**src/rtl/snake_input_ctrl.sv**
```systemverilog
// Button conditioning and turn arbitration for the VGA snake game core.
// Optional: define SNAKE_INPUT_QUEUE_EN for a 2-entry turn FIFO instead of a single last-wins register.
module snake_input_ctrl #(
   parameter int DEBOUNCE_CYCLES = 250000,
   parameter int CNT_W = $clog2(DEBOUNCE_CYCLES + 1)
) (
   input  logic       clk,
   input  logic       reset,
   input  logic [3:0] btn_raw,
   input  logic       tick,
   output logic [3:0] btn_db,
   output logic [1:0] dir,
   output logic       dir_changed
);
   localparam logic [CNT_W-1:0] CNT_LAST = CNT_W'(DEBOUNCE_CYCLES - 1);

   logic [3:0]       sync_1;
   logic [3:0]       btn_sync;
   logic [3:0]       btn_db_q;
   logic [3:0]       press;
   logic [CNT_W-1:0] db_cnt [4];
   logic             cand_valid;
   logic [1:0]       cand;
   logic [1:0]       ref_dir;
   logic [1:0]       dir_next;
   logic             commit;
   logic             commit_q;
   logic             accept;

   always_ff @(posedge clk) begin
      if (reset) begin
         sync_1   <= '0;
         btn_sync <= '0;
      end else begin
         sync_1   <= btn_raw;
         btn_sync <= sync_1;
      end
   end

   // A bit flips only after its synchronised value has disagreed for a full window.
   always_ff @(posedge clk) begin
      if (reset) begin
         btn_db   <= '0;
         btn_db_q <= '0;
         for (int i = 0; i < 4; i++) db_cnt[i] <= '0;
      end else begin
         btn_db_q <= btn_db;
         for (int i = 0; i < 4; i++) begin
            if (btn_sync[i] == btn_db[i]) begin
               db_cnt[i] <= '0;
            end else if (db_cnt[i] == CNT_LAST) begin
               btn_db[i] <= ~btn_db[i];
               db_cnt[i] <= '0;
            end else begin
               db_cnt[i] <= db_cnt[i] + CNT_W'(1);
            end
         end
      end
   end

   always_comb begin
      press      = btn_db & ~btn_db_q;
      cand_valid = |press;
      cand       = 2'd0;
      if (press[0])      cand = 2'd0;
      else if (press[1]) cand = 2'd1;
      else if (press[2]) cand = 2'd2;
      else if (press[3]) cand = 2'd3;
   end

`ifdef SNAKE_INPUT_QUEUE_EN
   logic [1:0] fifo_0, fifo_1, fifo_0_pop, fifo_0_next, fifo_1_next;
   logic [1:0] fifo_cnt, fifo_cnt_pop, fifo_cnt_next;

   // New turns are judged against the newest queued turn, after this tick's pop.
   always_comb begin
      commit       = tick && (fifo_cnt != 2'd0);
      fifo_0_pop   = commit ? fifo_1 : fifo_0;
      fifo_cnt_pop = commit ? 2'(fifo_cnt - 2'd1) : fifo_cnt;
      dir_next     = commit ? fifo_0 : dir;
      if (fifo_cnt_pop == 2'd0)      ref_dir = dir_next;
      else if (fifo_cnt_pop == 2'd1) ref_dir = fifo_0_pop;
      else                           ref_dir = fifo_1;
      accept        = cand_valid && (cand != ref_dir) && (cand != (ref_dir ^ 2'd2));
      fifo_0_next   = fifo_0_pop;
      fifo_1_next   = fifo_1;
      fifo_cnt_next = fifo_cnt_pop;
      if (accept) begin
         if (fifo_cnt_pop == 2'd0) begin
            fifo_0_next   = cand;
            fifo_cnt_next = 2'd1;
         end else begin
            fifo_1_next   = cand;
            fifo_cnt_next = 2'd2;
         end
      end
   end

   always_ff @(posedge clk) begin
      if (reset) begin
         fifo_0   <= '0;
         fifo_1   <= '0;
         fifo_cnt <= '0;
      end else begin
         fifo_0   <= fifo_0_next;
         fifo_1   <= fifo_1_next;
         fifo_cnt <= fifo_cnt_next;
      end
   end
`else
   logic [1:0] pending, pending_next;
   logic       pending_valid, pending_valid_next;

   // On a committing tick the pending turn becomes the reference for the new press.
   always_comb begin
      commit             = tick && pending_valid;
      ref_dir            = commit ? pending : dir;
      dir_next           = commit ? pending : dir;
      accept             = cand_valid && (cand != ref_dir) && (cand != (ref_dir ^ 2'd2));
      pending_next       = pending;
      pending_valid_next = pending_valid;
      if (accept) begin
         pending_next       = cand;
         pending_valid_next = 1'b1;
      end else if (commit) begin
         pending_valid_next = 1'b0;
      end
   end

   always_ff @(posedge clk) begin
      if (reset) begin
         pending       <= '0;
         pending_valid <= 1'b0;
      end else begin
         pending       <= pending_next;
         pending_valid <= pending_valid_next;
      end
   end
`endif

   // The change pulse trails the direction update by one cycle.
   always_ff @(posedge clk) begin
      if (reset) begin
         dir         <= 2'd1;
         commit_q    <= 1'b0;
         dir_changed <= 1'b0;
      end else begin
         dir         <= dir_next;
         commit_q    <= commit;
         dir_changed <= commit_q;
      end
   end
endmodule

```
**config.mk**
```make
export PLATFORM = asap7
export DESIGN_NAME = snake_input_ctrl
export DESIGN_NICKNAME = d
export VERILOG_FILES = /design/src/rtl/snake_input_ctrl.sv
export SDC_FILE = /design/constraint.sdc
export NUM_CORES = 1
export LEC_CHECK = 0
export ABC_AREA = 1
export BUFFER_PORTS_ARGS = -buffer_cell BUFx3_ASAP7_75t_R
export CORE_ASPECT_RATIO = 0.9
export CORE_MARGIN = 1.5
export CORE_UTILIZATION = 48
export CORNER = WC
export DETAILED_ROUTE_END_ITERATION = 10
export PLACE_DENSITY = 0.66
export SLEW_MARGIN = 0
export SYNTH_ARGS = -nofsm -noshare
export SYNTH_HDL_FRONTEND = slang
export SYNTH_SLANG_ARGS = --single-unit
export TNS_END_PERCENT = 50
```
**constraint.sdc**
```tcl
# times in ps, capacitances in fF
create_clock -name clk -period 485 [get_ports clk]
set_clock_uncertainty 15 [all_clocks]
set_input_delay 24.25 -clock clk [delete_from_list [all_inputs] [get_ports clk]]
set_output_delay 24.25 -clock clk [all_outputs]
set_load 1 [all_outputs]
```
=== Word level (Yosys, flattened, before mapping) ===
Memories as Yosys holds them, arrays and structs flattened.
Cells that the tools add are included.

* Add/sub/neg operators: 4
* Eq/ne operators: 10
* Multiplexer cells: 65
* Bitwise operators: 23
* Reduce and logical (&&, ||, !) cells: 9

{| class="wikitable"
|+ Operator list
! operator !! count
|-
| 18-bit 2-to-1 mux || 12
|-
| 18-bit by 1-bit adder with 18-bit output (second input constant) || 4
|-
| 18-bit equality test (second input constant) || 4
|-
| 1-bit 2-to-1 mux || 48
|-
| 1-bit bitwise OR || 12
|-
| 2-bit 2-to-1 mux || 5
|-
| 1-bit NOT || 9
|-
| 2-bit AND reduction || 4
|-
| 4-bit AND || 1
|-
| 1-bit equality test || 4
|-
| 2-bit inequality test || 2
|-
| 4-bit NOT || 1
|-
| 4-bit OR reduction || 1
|-
| 1-bit logical AND || 3
|-
| 2-bit nonzero test || 1
|}

* Bits in registers: 23
* Bits in writable memories: 72
* Output and inout port bits: 7
* Word-level logic and storage cells: 124
* Memories: 1

{| class="wikitable"
|+ Memory list
! memory !! depth !! bits a word !! read ports !! clocked after Yosys merged registers in !! write ports !! line !! text
|-
| db_cnt || 4 || 18 || 4 || 0 || 4 || 21 || <nowiki>logic [CNT_W-1:0] db_cnt [4];</nowiki>
|}

=== Longest topological paths before layout ===
Gate-level depths: netlist of run 1.

* Word-level depth: 10
* Gate-level depth with buffers: 9

=== Least setup slack after synthesis of run 1 ===
Ideal clock, no wire load.

* Kind: reg-to-reg
* Start: memory db_cnt[1][0] in the netlist's numbering
* End: memory db_cnt[1][5] in the netlist's numbering
* Setup time: 28.6 ps
* Arrival: 371.5 ps
* Data required time: 441.4 ps
* Path slack: 69.9 ps
* Stages on the path, launching flop included: 9
* Cells stage by stage: DFFHQNx1 NOR2x2 NAND2x2 NOR2x1 INVx1 NOR2x1 AOI21x1 BUFx6f AND3x4

{| class="wikitable"
|+ RTL lines
! item !! line
|-
| start, declared || 21
|}

==> qor.csv, run 1 <==
stage;metric;value;unit
layout;fillers;773;
routing;drc;0;
global_routing;grt_pass1_vias;4282;
setup_path;crit_required;542;ps
setup_path;endpoint_kind;register;
floorplan;design.core.area;147;µm²
setup_path;worstPathArrival;493;ps
routing;final_antenna_net_count;0;
cts;htree_levels;3;
timing;slew_headroom;61.2;%
setup_path;cp_slowest_stage_delay;117;ps
cts;path_clk_slew;41;ps
floorplan;die_y;14.7;µm
cts;cts_root_buf;BUFx4;
timing;worst_slew_pin_slew;124;ps
routing;routed_wl;1.02;mm
logic_synthesis;netlist.area_leader.share;37.9;%
logic_synthesis;ys_seq_area_share;37.9;%
power;internal_power;0.229;mW
cts;cts_buffer_depth;2;
setup_path;path_class;register to register;
layout;diodes;0;
power;p_leak;953;nW
power;power_frac_seq;62.1;%
layout;fin_area;79.5;µm²
global_routing;grt_max_degree;15;
timing;setup_violations;0;
cts;cts_setup_buffers;0;
power;p_sw;0.0643;mW
power;combPwrFrac;3.3;%
logic_synthesis;ys.flop_type;DFFHQNx1;
routing;via_per_inst;6.09;
logic_synthesis;yosysWarnings;1;
routing;drtIter0Drc;64;
cts;cts_repair_resize_count;0;
logic_synthesis;syn_inst;591;
timing;worst_slack;49.1;ps
timing;final_hold_viol_count;0;
layout;multiInputGateArea;41.1;µm²
layout;seq_area;27.7;µm²
floorplan;dieArea;236;µm²
cts;hold_buffers;18;
cts;cts_tree;built;
run_status;run_status;complete, no violations;
global_routing;grt.total_usage;5.71;%
logic_synthesis;ys_seq_elements;95;
layout;num-nets-final;639;
placed_design;io_buffers;13;
logic_synthesis;synth_nets;598;
global_routing;grt.overflow.total;0;
logic_synthesis;synth_area_per_cell;0.124;µm²
placed_design;preCtsSetupSlack;53.2;ps
setup_path;crit_chain;NAND2x1, NOR2x1, NAND2x1, NOR2x1, AOI21x1, INVx1, AOI21x1;
layout;drive_gt1_share;22.0;%
timing;whs;9.75;ps
timing;setup_tns;0;ps
routing;wl_per_cell;1.41;µm
placed_design;gp_congestion;0.529;
timing;period_share;89.9;%
logic_synthesis;async_reset_ff_share;0;%
timing;slew_violations;0;
logic_synthesis;ys_top_cells_by_area;DFFHQNx1, NOR2x1, NAND2x1, AND2x2, INVx1;
global_routing;grt_pass1_wl;1.81;mm
timing;grt_setup_unrepaired;false;
cts;clkLatencyLatePin;97;ps
placed_design;placed_area;76.5;µm²
power;p_clk_share;34.7;%
timing;max_freq;2290;MHz
cts;cts_made_buffers;9;
setup_path;startpoint_type;register;
routing;vias;4394;
placed_design;hpwl;794;µm
timing;min_period;436;ps
floorplan;pin_count;14;
min_path;worstHoldPathType;input pin to register;
power;powerDensity;3710;mW/mm²
setup_path;crit_fanout;10;
power;power.total;0.295;mW
cts;cts.sinks;95;
logic_synthesis;synth_top_cell_by_area;DFFHQNx1;
routing;firstDrtPassIters;2;
layout;syn_to_final_growth;8.71;%
floorplan;die_w;16.0;µm
setup_path;r2r_setup_slack;49;ps
job;max_cap_violations;0;
floorplan;initial_utilization;49.8;%
power;switching_share;21.8;%
logic_synthesis;yosysUniqueCellTypes;27;
setup_path;cpMaxStageDelayCell;DFFHQNx1;
logic_synthesis;netlist_area;73.1;µm²
power;ir_drop;1.51;mV
floorplan;rows;42;
==> power by group through the flow <==
stage          Clock (mW)  Sequential, mW  Combinational [mW]
6_report            0.102           0.183             0.00966
5_1_grt             0.110           0.183              0.0103
4_1_cts             0.105           0.183             0.00975
3_5_place_dp            0           0.191             0.00786
3_3_place_gp            0           0.191             0.00783
2_1_floorplan           0           0.191             0.00624
==> critical path, delay by kind of cell (launching register included) <==
kind                   cells  cell delay (ps)
AOI/OAI and AO/OA          2               93
buffers and inverters      1               81
DFF                        1              117
and+or+nand+nor            4              106
==> cell usage after synthesis, types with 4 or more instances <==
cell,n
NOR2x1,108
NAND2x1,96
DFFHQNx1,95
INVx1,76
AND2x2,47
AND3x1,33
AOI21x1,20
NAND3x1,18
OAI21x1,16
AO21x1,13
XOR2x2,13
OR3x1,9
NOR3x1,8
AND3x4,7
BUFx2,7
OA21x2,5
AND4x1,4
XNOR2x2,4
==> path summary, 6_finish.rpt <==
path / end / cells past startpoint / start
worst max register to register: db_cnt[0][4] / 7 / db_cnt[0][6]
worst max-delay path: db_cnt[0][4] / 7 / db_cnt[0][6]
worst min-delay path: commit_q / 5 / tick
worst min register to register: btn_sync[0] / 1 / sync_1[0]
==> through the flow <==
step / util [%] / cells
after floorplan: - / 591
after global placement: 52.1 / 687
after detailed placement: 52.1 / 687
after CTS: 54.1 / 721
after global routing: 54.1 / 721
final: 54.1 / 721
==> placed cells by master (no fill, tap or decap), types with 2 or more instances in the layout <==
cell type | synthesis | layout
AND2x2 | 47 | 47
AND3x1 | 33 | 33
AND3x4 | 7 | 7
AND4x1 | 4 | 4
AO21x1 | 13 | 13
AOI21x1 | 20 | 20
BUFx2 | 7 | 29
BUFx3 | 3 | 14
BUFx4 | 0 | 9
BUFx4f | 0 | 2
DFFHQNx1 | 95 | 95
INVx1 | 76 | 76
INVx3 | 0 | 2
NAND2x1 | 96 | 96
NAND3x1 | 18 | 18
NOR2x1 | 108 | 108
NOR3x1 | 8 | 8
OA21x2 | 5 | 5
OAI21x1 | 16 | 16
OR2x2 | 2 | 2
OR3x1 | 9 | 9
XNOR2x2 | 4 | 4
XOR2x2 | 13 | 13
==> layout make-up <==
| class | instances | area share, % |
|---|---|---|
| timing repair buffer | 41 | 4.02 |
| tap | 84 | 3.08 |
| clock inverter | 2 | 0.183 |
| inverter | 77 | 4.25 |
| multi-input combinational | 408 | 51.7 |
| sequential | 95 | 34.8 |
| clock buffer | 14 | 1.89 |
==> flip-flops by register name, indices dropped and copies added (netlist names) <==
signal         flops
pending_valid      1
dir                2
db_cnt            72
sync_1             4
commit_q           1
btn_db             4
btn_db_q           4
pending            2
btn_sync           4
dir_changed        1
==> layer usage <==
metal | vias to the layer above | GRT usage [%] | wire length (µm) | part of all wire (%)
M1 | 1913 | - | - | -
M2 | 2348 | 13.4 | 479 | 47
M3 | 120 | 10.9 | 472 | 46
M4 | 13 | 2.27 | 57 | 5.6
M5 | 0 | 1.09 | 11 | 1.1
M6 | 0 | 0 | 0 | 0
M7 | - | 0 | 0 | 0
==> logic make-up (layout without fill, tap and decap cells) <==
kind of cell,after synthesis,count (layout),synth area share [%]
AOI/OAI and AO/OA,56,56,8.47
xor gates and xnor gates,17,17,3.73
buffers and inverters,88,134,5.88
DFF,95,95,37.9
and+or+nand+nor,335,335,44.0
(Power assumes the default switching activity.)
==> inputs of run 2 (changes only) <==
--- a/config.mk
+++ b/config.mk
@@ -10,3 +10,3 @@
 export CORE_ASPECT_RATIO = 0.9
-export CORE_MARGIN = 1.5
+export CORE_MARGIN = 1
 export CORE_UTILIZATION = 48
@@ -15,2 +15,3 @@
 export PLACE_DENSITY = 0.66
+export RECOVER_POWER = 50
 export SLEW_MARGIN = 0
--- a/constraint.sdc
+++ b/constraint.sdc
@@ -5,2 +5,2 @@
 set_output_delay 24.25 -clock clk [all_outputs]
-set_load 1 [all_outputs]
+set_load 2 [all_outputs]
==> qor.csv, run 2 (same netlist as run 1, synthesis figures left out) <==
stage;metric;value;unit;change
setup_path;reg2reg_depth;8;;+1
timing;worst_slew_pin_slew;136;ps;+11.7 ps
floorplan;dieArea;206;µm²;-13%
global_routing;grt_max_degree;15;;unchanged
floorplan;rows;43;;+2.4%
routing;via_per_inst;5.95;;-2.4%
global_routing;grt_pass1_wl;1.77;mm;-2.4%
setup_path;crit_path_end;db_cnt[1][10];;
power;ir_drop;1.60;mV;+6.3%
power;p_leak;945;nW;-0.87%
routing;wl_per_cell;1.39;µm;-1.9%
routing;drc;0;;unchanged
cts;htree_levels;3;;unchanged
routing;drtIter0Drc;58;;-9.4%
layout;largest_reg_flops;72;;unchanged
timing;max_freq;2270;MHz;-0.89%
timing;grt_setup_unrepaired;false;;
setup_path;crit_path_frequent_cell;NOR2x1;;
floorplan;die_w;15.0;µm;-6.2%
cts;cts_root_buf;BUFx4;;
setup_path;path_class;register to register;;
floorplan;pin_count;14;;unchanged
placed_design;io_buffers;13;;unchanged
timing;setup_tns;0;ps;unchanged
setup_path;crit_fanout;8;;-2
power;powerDensity;3840;mW/mm²;+3.5%
timing;setup_violations;0;;unchanged
global_routing;grt.overflow.total;0;;unchanged
floorplan;design.core.area;150;µm²;+2.4%
cts;hold_buffers;18;;unchanged
timing;slew_violations;0;;unchanged
setup_path;crit_required;546;ps;+4 ps
layout;layout_common_cells;NOR2x1, NAND2x1, DFFHQNx1;;
timing;slew_headroom;57.6;%;-3.7 points
setup_path;crit_family;simple AND/OR/NAND/NOR gates;;
cts;path_clk_slew;39;ps;-2 ps
power;power.total;0.305;mW;+3.4%
cts;cts.sinks;95;;unchanged
routing;routed_wl;999;µm;-2.1%
global_routing;grt.total_usage;6.49;%;+0.78 points
placed_design;preCtsSetupSlack;57.4;ps;+4.19 ps
job;max_cap_violations;0;;unchanged
placed_design;dp_cells;686;;-0.15%
routing;final_antenna_net_count;0;;unchanged
setup_path;worstPathArrival;501;ps;+8 ps
floorplan;initial_utilization;48.6;%;-1.2 points
cts;cts_repair_resize_count;0;;unchanged
routing;vias;4281;;-2.6%
placed_design;hpwl;763;µm;-3.9%
setup_path;cpMaxStageDelayCell;DFFHQNx1;;
setup_path;reg2reg_from;db_cnt[1][0];;
min_path;worstHoldPathType;input pin to register;;
layout;final_common_cell;NOR2x1;;
timing;final_hold_viol_count;0;;unchanged
setup_path;cp_slowest_stage_delay;104;ps;-13 ps
cts;clkLatencyLatePin;96;ps;about the same
layout;syn_to_final_growth;8.61;%;about the same
setup_path;startpoint;db_cnt[1][0];;
setup_path;endpoint_kind;register;;
cts;cts_buffer_depth;2;;unchanged
layout;largest-register;db_cnt;;
layout;num-nets-final;636;;-0.47%
layout;drive_gt1_share;21.3;%;-0.68 points
layout;instances_no_fill;720;;-0.14%
layout;diodes;0;;unchanged
floorplan;die_y;13.7;µm;-6.8%
setup_path;path_depth;8;;+1
setup_path;cp_num_buf_inv;2;;+1
run_status;run_status;complete, no violations;;
timing;worst_slack;45.2;ps;-3.91 ps
timing;min_period;440;ps;+3.91 ps
setup_path;r2r_setup_slack;45;ps;-4 ps
setup_path;reg2reg_to;db_cnt[1][10];;
setup_path;crit_chain;NOR2x1, NAND2x2, NOR2x1, INVx1, NOR2x1, AOI21x1, BUFx2, AND3x4;;
cts;cts_tree;built;;
cts;cts_setup_buffers;0;;unchanged
global_routing;grt_pass1_vias;4190;;-2.1%
routing;firstDrtPassIters;2;;unchanged
setup_path;startpoint_type;register;;
placed_design;gp_congestion;0.521;;-1.5%
cts;cts_made_buffers;9;;unchanged
timing;period_share;90.7;%;+0.81 points
run 2: changes by cell type in the layout (fill, tap and decap cells not counted), sizes merged:
cell | previous run | this run
BUF | 55 | 53
INV | 79 | 78
run 2: tightest hold or removal path, cell delays in order:
cell     delay, ps
BUFx2           19
BUFx3           21
BUFx2           30
INVx1           18
NAND2x1         18
AOI21x1         15
run 2: routing by layer:
metal  vias to the layer above  GRT usage [%]  wire length [µm]
M2                        2272           15.3               466
M1                        1907              -                 -
M4                          17           2.60                41
M6                           0              0                 0
M3                          85           12.2               473
M5                           0           1.73                18
M7                           -              0                 0
run 2: worst min path at each step:
| stage | cells after the start | to | slack [ps] | from |
|---|---|---|---|---|
| 2_1_floorplan | 1 | sync_1[0] | 20 | btn_raw[0] |
| 3_3_place_gp | 2 | sync_1[2] | 44 | btn_raw[2] |
| 3_5_place_dp | 2 | sync_1[2] | 44 | btn_raw[2] |
| 4_1_cts | 6 | pending_valid | 8 | tick |
| 5_1_grt | 5 | commit_q | 4 | tick |
| 6_report | 6 | pending_valid | 12 | tick |
run 2: final cells by class:
class | count | area, µm²
Fill cell | 802 | 71.0
Multi-Input combinational cell | 408 | 41.1
Clock buffer | 15 | 1.85
Timing Repair Buffer | 38 | 2.86
Tap cell | 86 | 2.51
Inverter | 77 | 3.37
Sequential cell | 95 | 27.7
Clock inverter | 1 | 0.0729
run 2: through the flow:
stage / utilization [%] / instance area, µm² / hold slack, ps
3_3_place_gp: 50.8 / 76.4 / 44.2
6_report: 52.8 / 79.4 / 11.6
2_1_floorplan: - / 73.1 / 20.2
5_1_grt: 52.8 / 79.4 / 4.28
3_5_place_dp: 50.8 / 76.4 / 44.3
4_1_cts: 53.0 / 79.7 / 7.79
run 2: report_power, final:
group / switching [mW] / internal (mW)
clock network: 0.0575 / 0.0548
logic: 0.00470 / 0.00410
registers: 0.000650 / 0.182
total: 0.0628 / 0.241
==> inputs of run 3 (changes only) <==
Settings changed: BUFFER_PORTS_ARGS -buffer_cell BUFx3_ASAP7_75t_R to unset, DONT_BUFFER_PORTS set to 1, PLACE_DENSITY 0.66 to 0.65, RECOVER_POWER 50 to unset.
==> qor.csv, run 3 (same netlist as run 1, synthesis figures left out) <==
stage;metric;value;unit;change
timing;slew_violations;0;;unchanged
cts;cts_setup_buffers;0;;unchanged
global_routing;grt.overflow.total;0;;unchanged
global_routing;busiest_layer;M2;;
global_routing;use_m2;14.7;%;-0.54 points
setup_path;startpoint_type;register;;
min_path;holdPathStages;5;;-1
timing;max_freq;2300;MHz;+1.4%
layout;largest-register;db_cnt;;
layout;syn_to_final_growth;7.95;%;
layout;drive_gt1_share;20.9;%;-0.43 points
placed_design;io_buffers;0;;-13
placed_design;gp_congestion;0.548;;+5.2%
timing;setup_violations;0;;unchanged
setup_path;cpMaxStageDelayCell;DFFHQNx1;;
layout;largest_reg_flops;72;;unchanged
min_path;holdCritStartpoint;reset;;
setup_path;crit_fanout;8;;unchanged
routing;wl_m2;468;µm;+0.43%
floorplan;initial_utilization;48.6;%;unchanged
cts;cts_root_buf;BUFx4;;
cts;cts.sinks;95;;unchanged
power;p_leak;931;nW;-1.4%
layout;num-nets-final;630;;-0.94%
setup_path;reg2reg_depth;7;;-1
setup_path;reg2reg_to;db_cnt[3][10];;
floorplan;die_y;13.7;µm;unchanged
run_status;run_status;complete, no violations;;
power;powerDensity;3820;mW/mm²;-0.50%
placed_design;hpwl;789;µm;+3.4%
layout;fin_area;79.0;µm²;-0.61%
setup_path;crit_required;545;ps;about the same
timing;worst_slack;51.1;ps;+5.90 ps
floorplan;die_w;15.0;µm;unchanged
cts;cts_tree;built;;
routing;final_antenna_net_count;0;;unchanged
routing;drtIter0Drc;81;;+40%
min_path;worstHoldPathType;input pin to register;;
timing;setup_tns;0;ps;unchanged
routing;wl_per_cell;1.45;µm;+4.3%
routing;drc;0;;unchanged
timing;worst_slew_pin_slew;131;ps;-4.31 ps
placed_design;preCtsSetupSlack;58.7;ps;+1.27 ps
routing;firstDrtPassIters;3;;+1
cts;cts_made_buffers;9;;unchanged
setup_path;path_class;register to register;;
timing;slew_headroom;58.9;%;+1.3 points
routing;via_per_inst;5.95;;about the same
global_routing;use_m3;12.7;%;+0.48 points
global_routing;grt_pass1_wl;1.78;mm;+0.85%
routing;vias;4246;;-0.82%
global_routing;grt.total_usage;6.52;%;+0.031 points
setup_path;cp_num_buf_inv;1;;-1
global_routing;m4_usage;2.68;%;+0.076 points
setup_path;crit_chain;NOR2x1, AND2x2, NAND2x1, NOR2x1, AOI21x1, BUFx2, AND3x1;;
setup_path;worstPathArrival;494;ps;-7 ps
setup_path;cp_slowest_stage_delay;103;ps;about the same
timing;final_hold_viol_count;0;;unchanged
setup_path;r2r_setup_slack;51;ps;+6 ps
layout;final_common_cell;NOR2x1;;
layout;fillers;788;;-1.7%
floorplan;dieArea;206;µm²;unchanged
routing;routed_wl;1.03;mm;+3.4%
setup_path;reg2reg_from;db_cnt[3][0];;
routing;route.m4.wl;50;µm;+22%
routing;route.m3.wl;494;µm;+4.4%
cts;cts_buffer_depth;2;;unchanged
setup_path;endpoint_kind;register;;
global_routing;grt_pass1_vias;4185;;-0.12%
layout;fin_util;52.5;%;-0.32 points
cts;clkLatencyLatePin;97;ps;about the same
min_path;hold_end;btn_sync[3];;
cts;path_clk_slew;39;ps;about the same
cts;htree_levels;3;;unchanged
job;max_cap_violations;0;;unchanged
power;ir_drop;1.35;mV;-16%
timing;grt_setup_unrepaired;false;;
timing;min_period;434;ps;-5.90 ps
placed_design;placed_area;75.2;µm²;-1.6%
setup_path;crit_family;simple AND/OR/NAND/NOR gates;;
floorplan;pin_count;14;;unchanged
layout;layout_common_cells;NOR2x1, NAND2x1, DFFHQNx1;;
global_routing;grt_max_degree;15;;unchanged
floorplan;design.core.area;150;µm²;unchanged
layout;diodes;0;;unchanged
floorplan;rows;43;;unchanged
timing;period_share;89.5;%;-1.2 points
setup_path;crit_path_frequent_cell;NOR2x1;;
-- run 3: cell types whose count changed in the layout (fill, tap and decap cells not counted), sizes merged --
cell  previous run  this run
BUF             53        47
-- run 3: worst max path at each step --
stage                     to  cells after the start         start
6_report       db_cnt[3][10]                      7  db_cnt[3][0]
3_3_place_gp   db_cnt[3][10]                      7  db_cnt[3][0]
2_1_floorplan   db_cnt[1][5]                      8  db_cnt[1][0]
5_1_grt        db_cnt[3][17]                      8  db_cnt[3][0]
3_5_place_dp   db_cnt[3][10]                      7  db_cnt[3][0]
4_1_cts        db_cnt[3][10]                      7  db_cnt[3][0]
-- run 3: layout make-up --
cell class	instances	area, µm²	area share (%)
Multi-Input combinational cell	408	41.1	52.1
Sequential cell	95	27.7	35.1
Inverter	77	3.38	4.28
Tap cell	86	2.51	3.18
Timing Repair Buffer	32	2.41	3.05
Clock buffer	15	1.75	2.22
Clock inverter	1	0.0729	0.0923
-- run 3: worst reg2reg max path, stage delays in order (launching register included) --
cell      delay (ps)
DFFHQNx1         103
NOR2x1            42
AND2x2            49
NAND2x1           21
NOR2x1            22
AOI21x1           46
BUFx2             68
AND3x1            47
-- run 3: timing repair --
action	CTS	global route
resized for setup	0	0
hold endpoints to repair	32	0
hold buffers	26	0
-- run 3: power by group --
part | leakage, nW | internal, mW | total (mW) | switching, mW
registers | 241 | 0.182 | 0.183 | 0.000657
logic | 659 | 0.00405 | 0.00953 | 0.00482
clock network | 31.0 | 0.0506 | 0.109 | 0.0583
-- run 3: per-stage QoR --
stage	instances	hold WS, ps	total power, mW
after floorplan	591	20.2	0.197
final	714	15.4	0.301
after global placement	672	4.10	0.197
after global routing	714	9.94	0.309
after CTS	714	10.9	0.304
after detailed placement	672	4.08	0.197
-- run 3: layer usage --
layer  share of wire, %  vias up
M1                    -     1895
M2                   45     2247
M3                   48       86
M4                  4.8       18
M5                  2.0        0
M6                    0        0
M7                    0        -
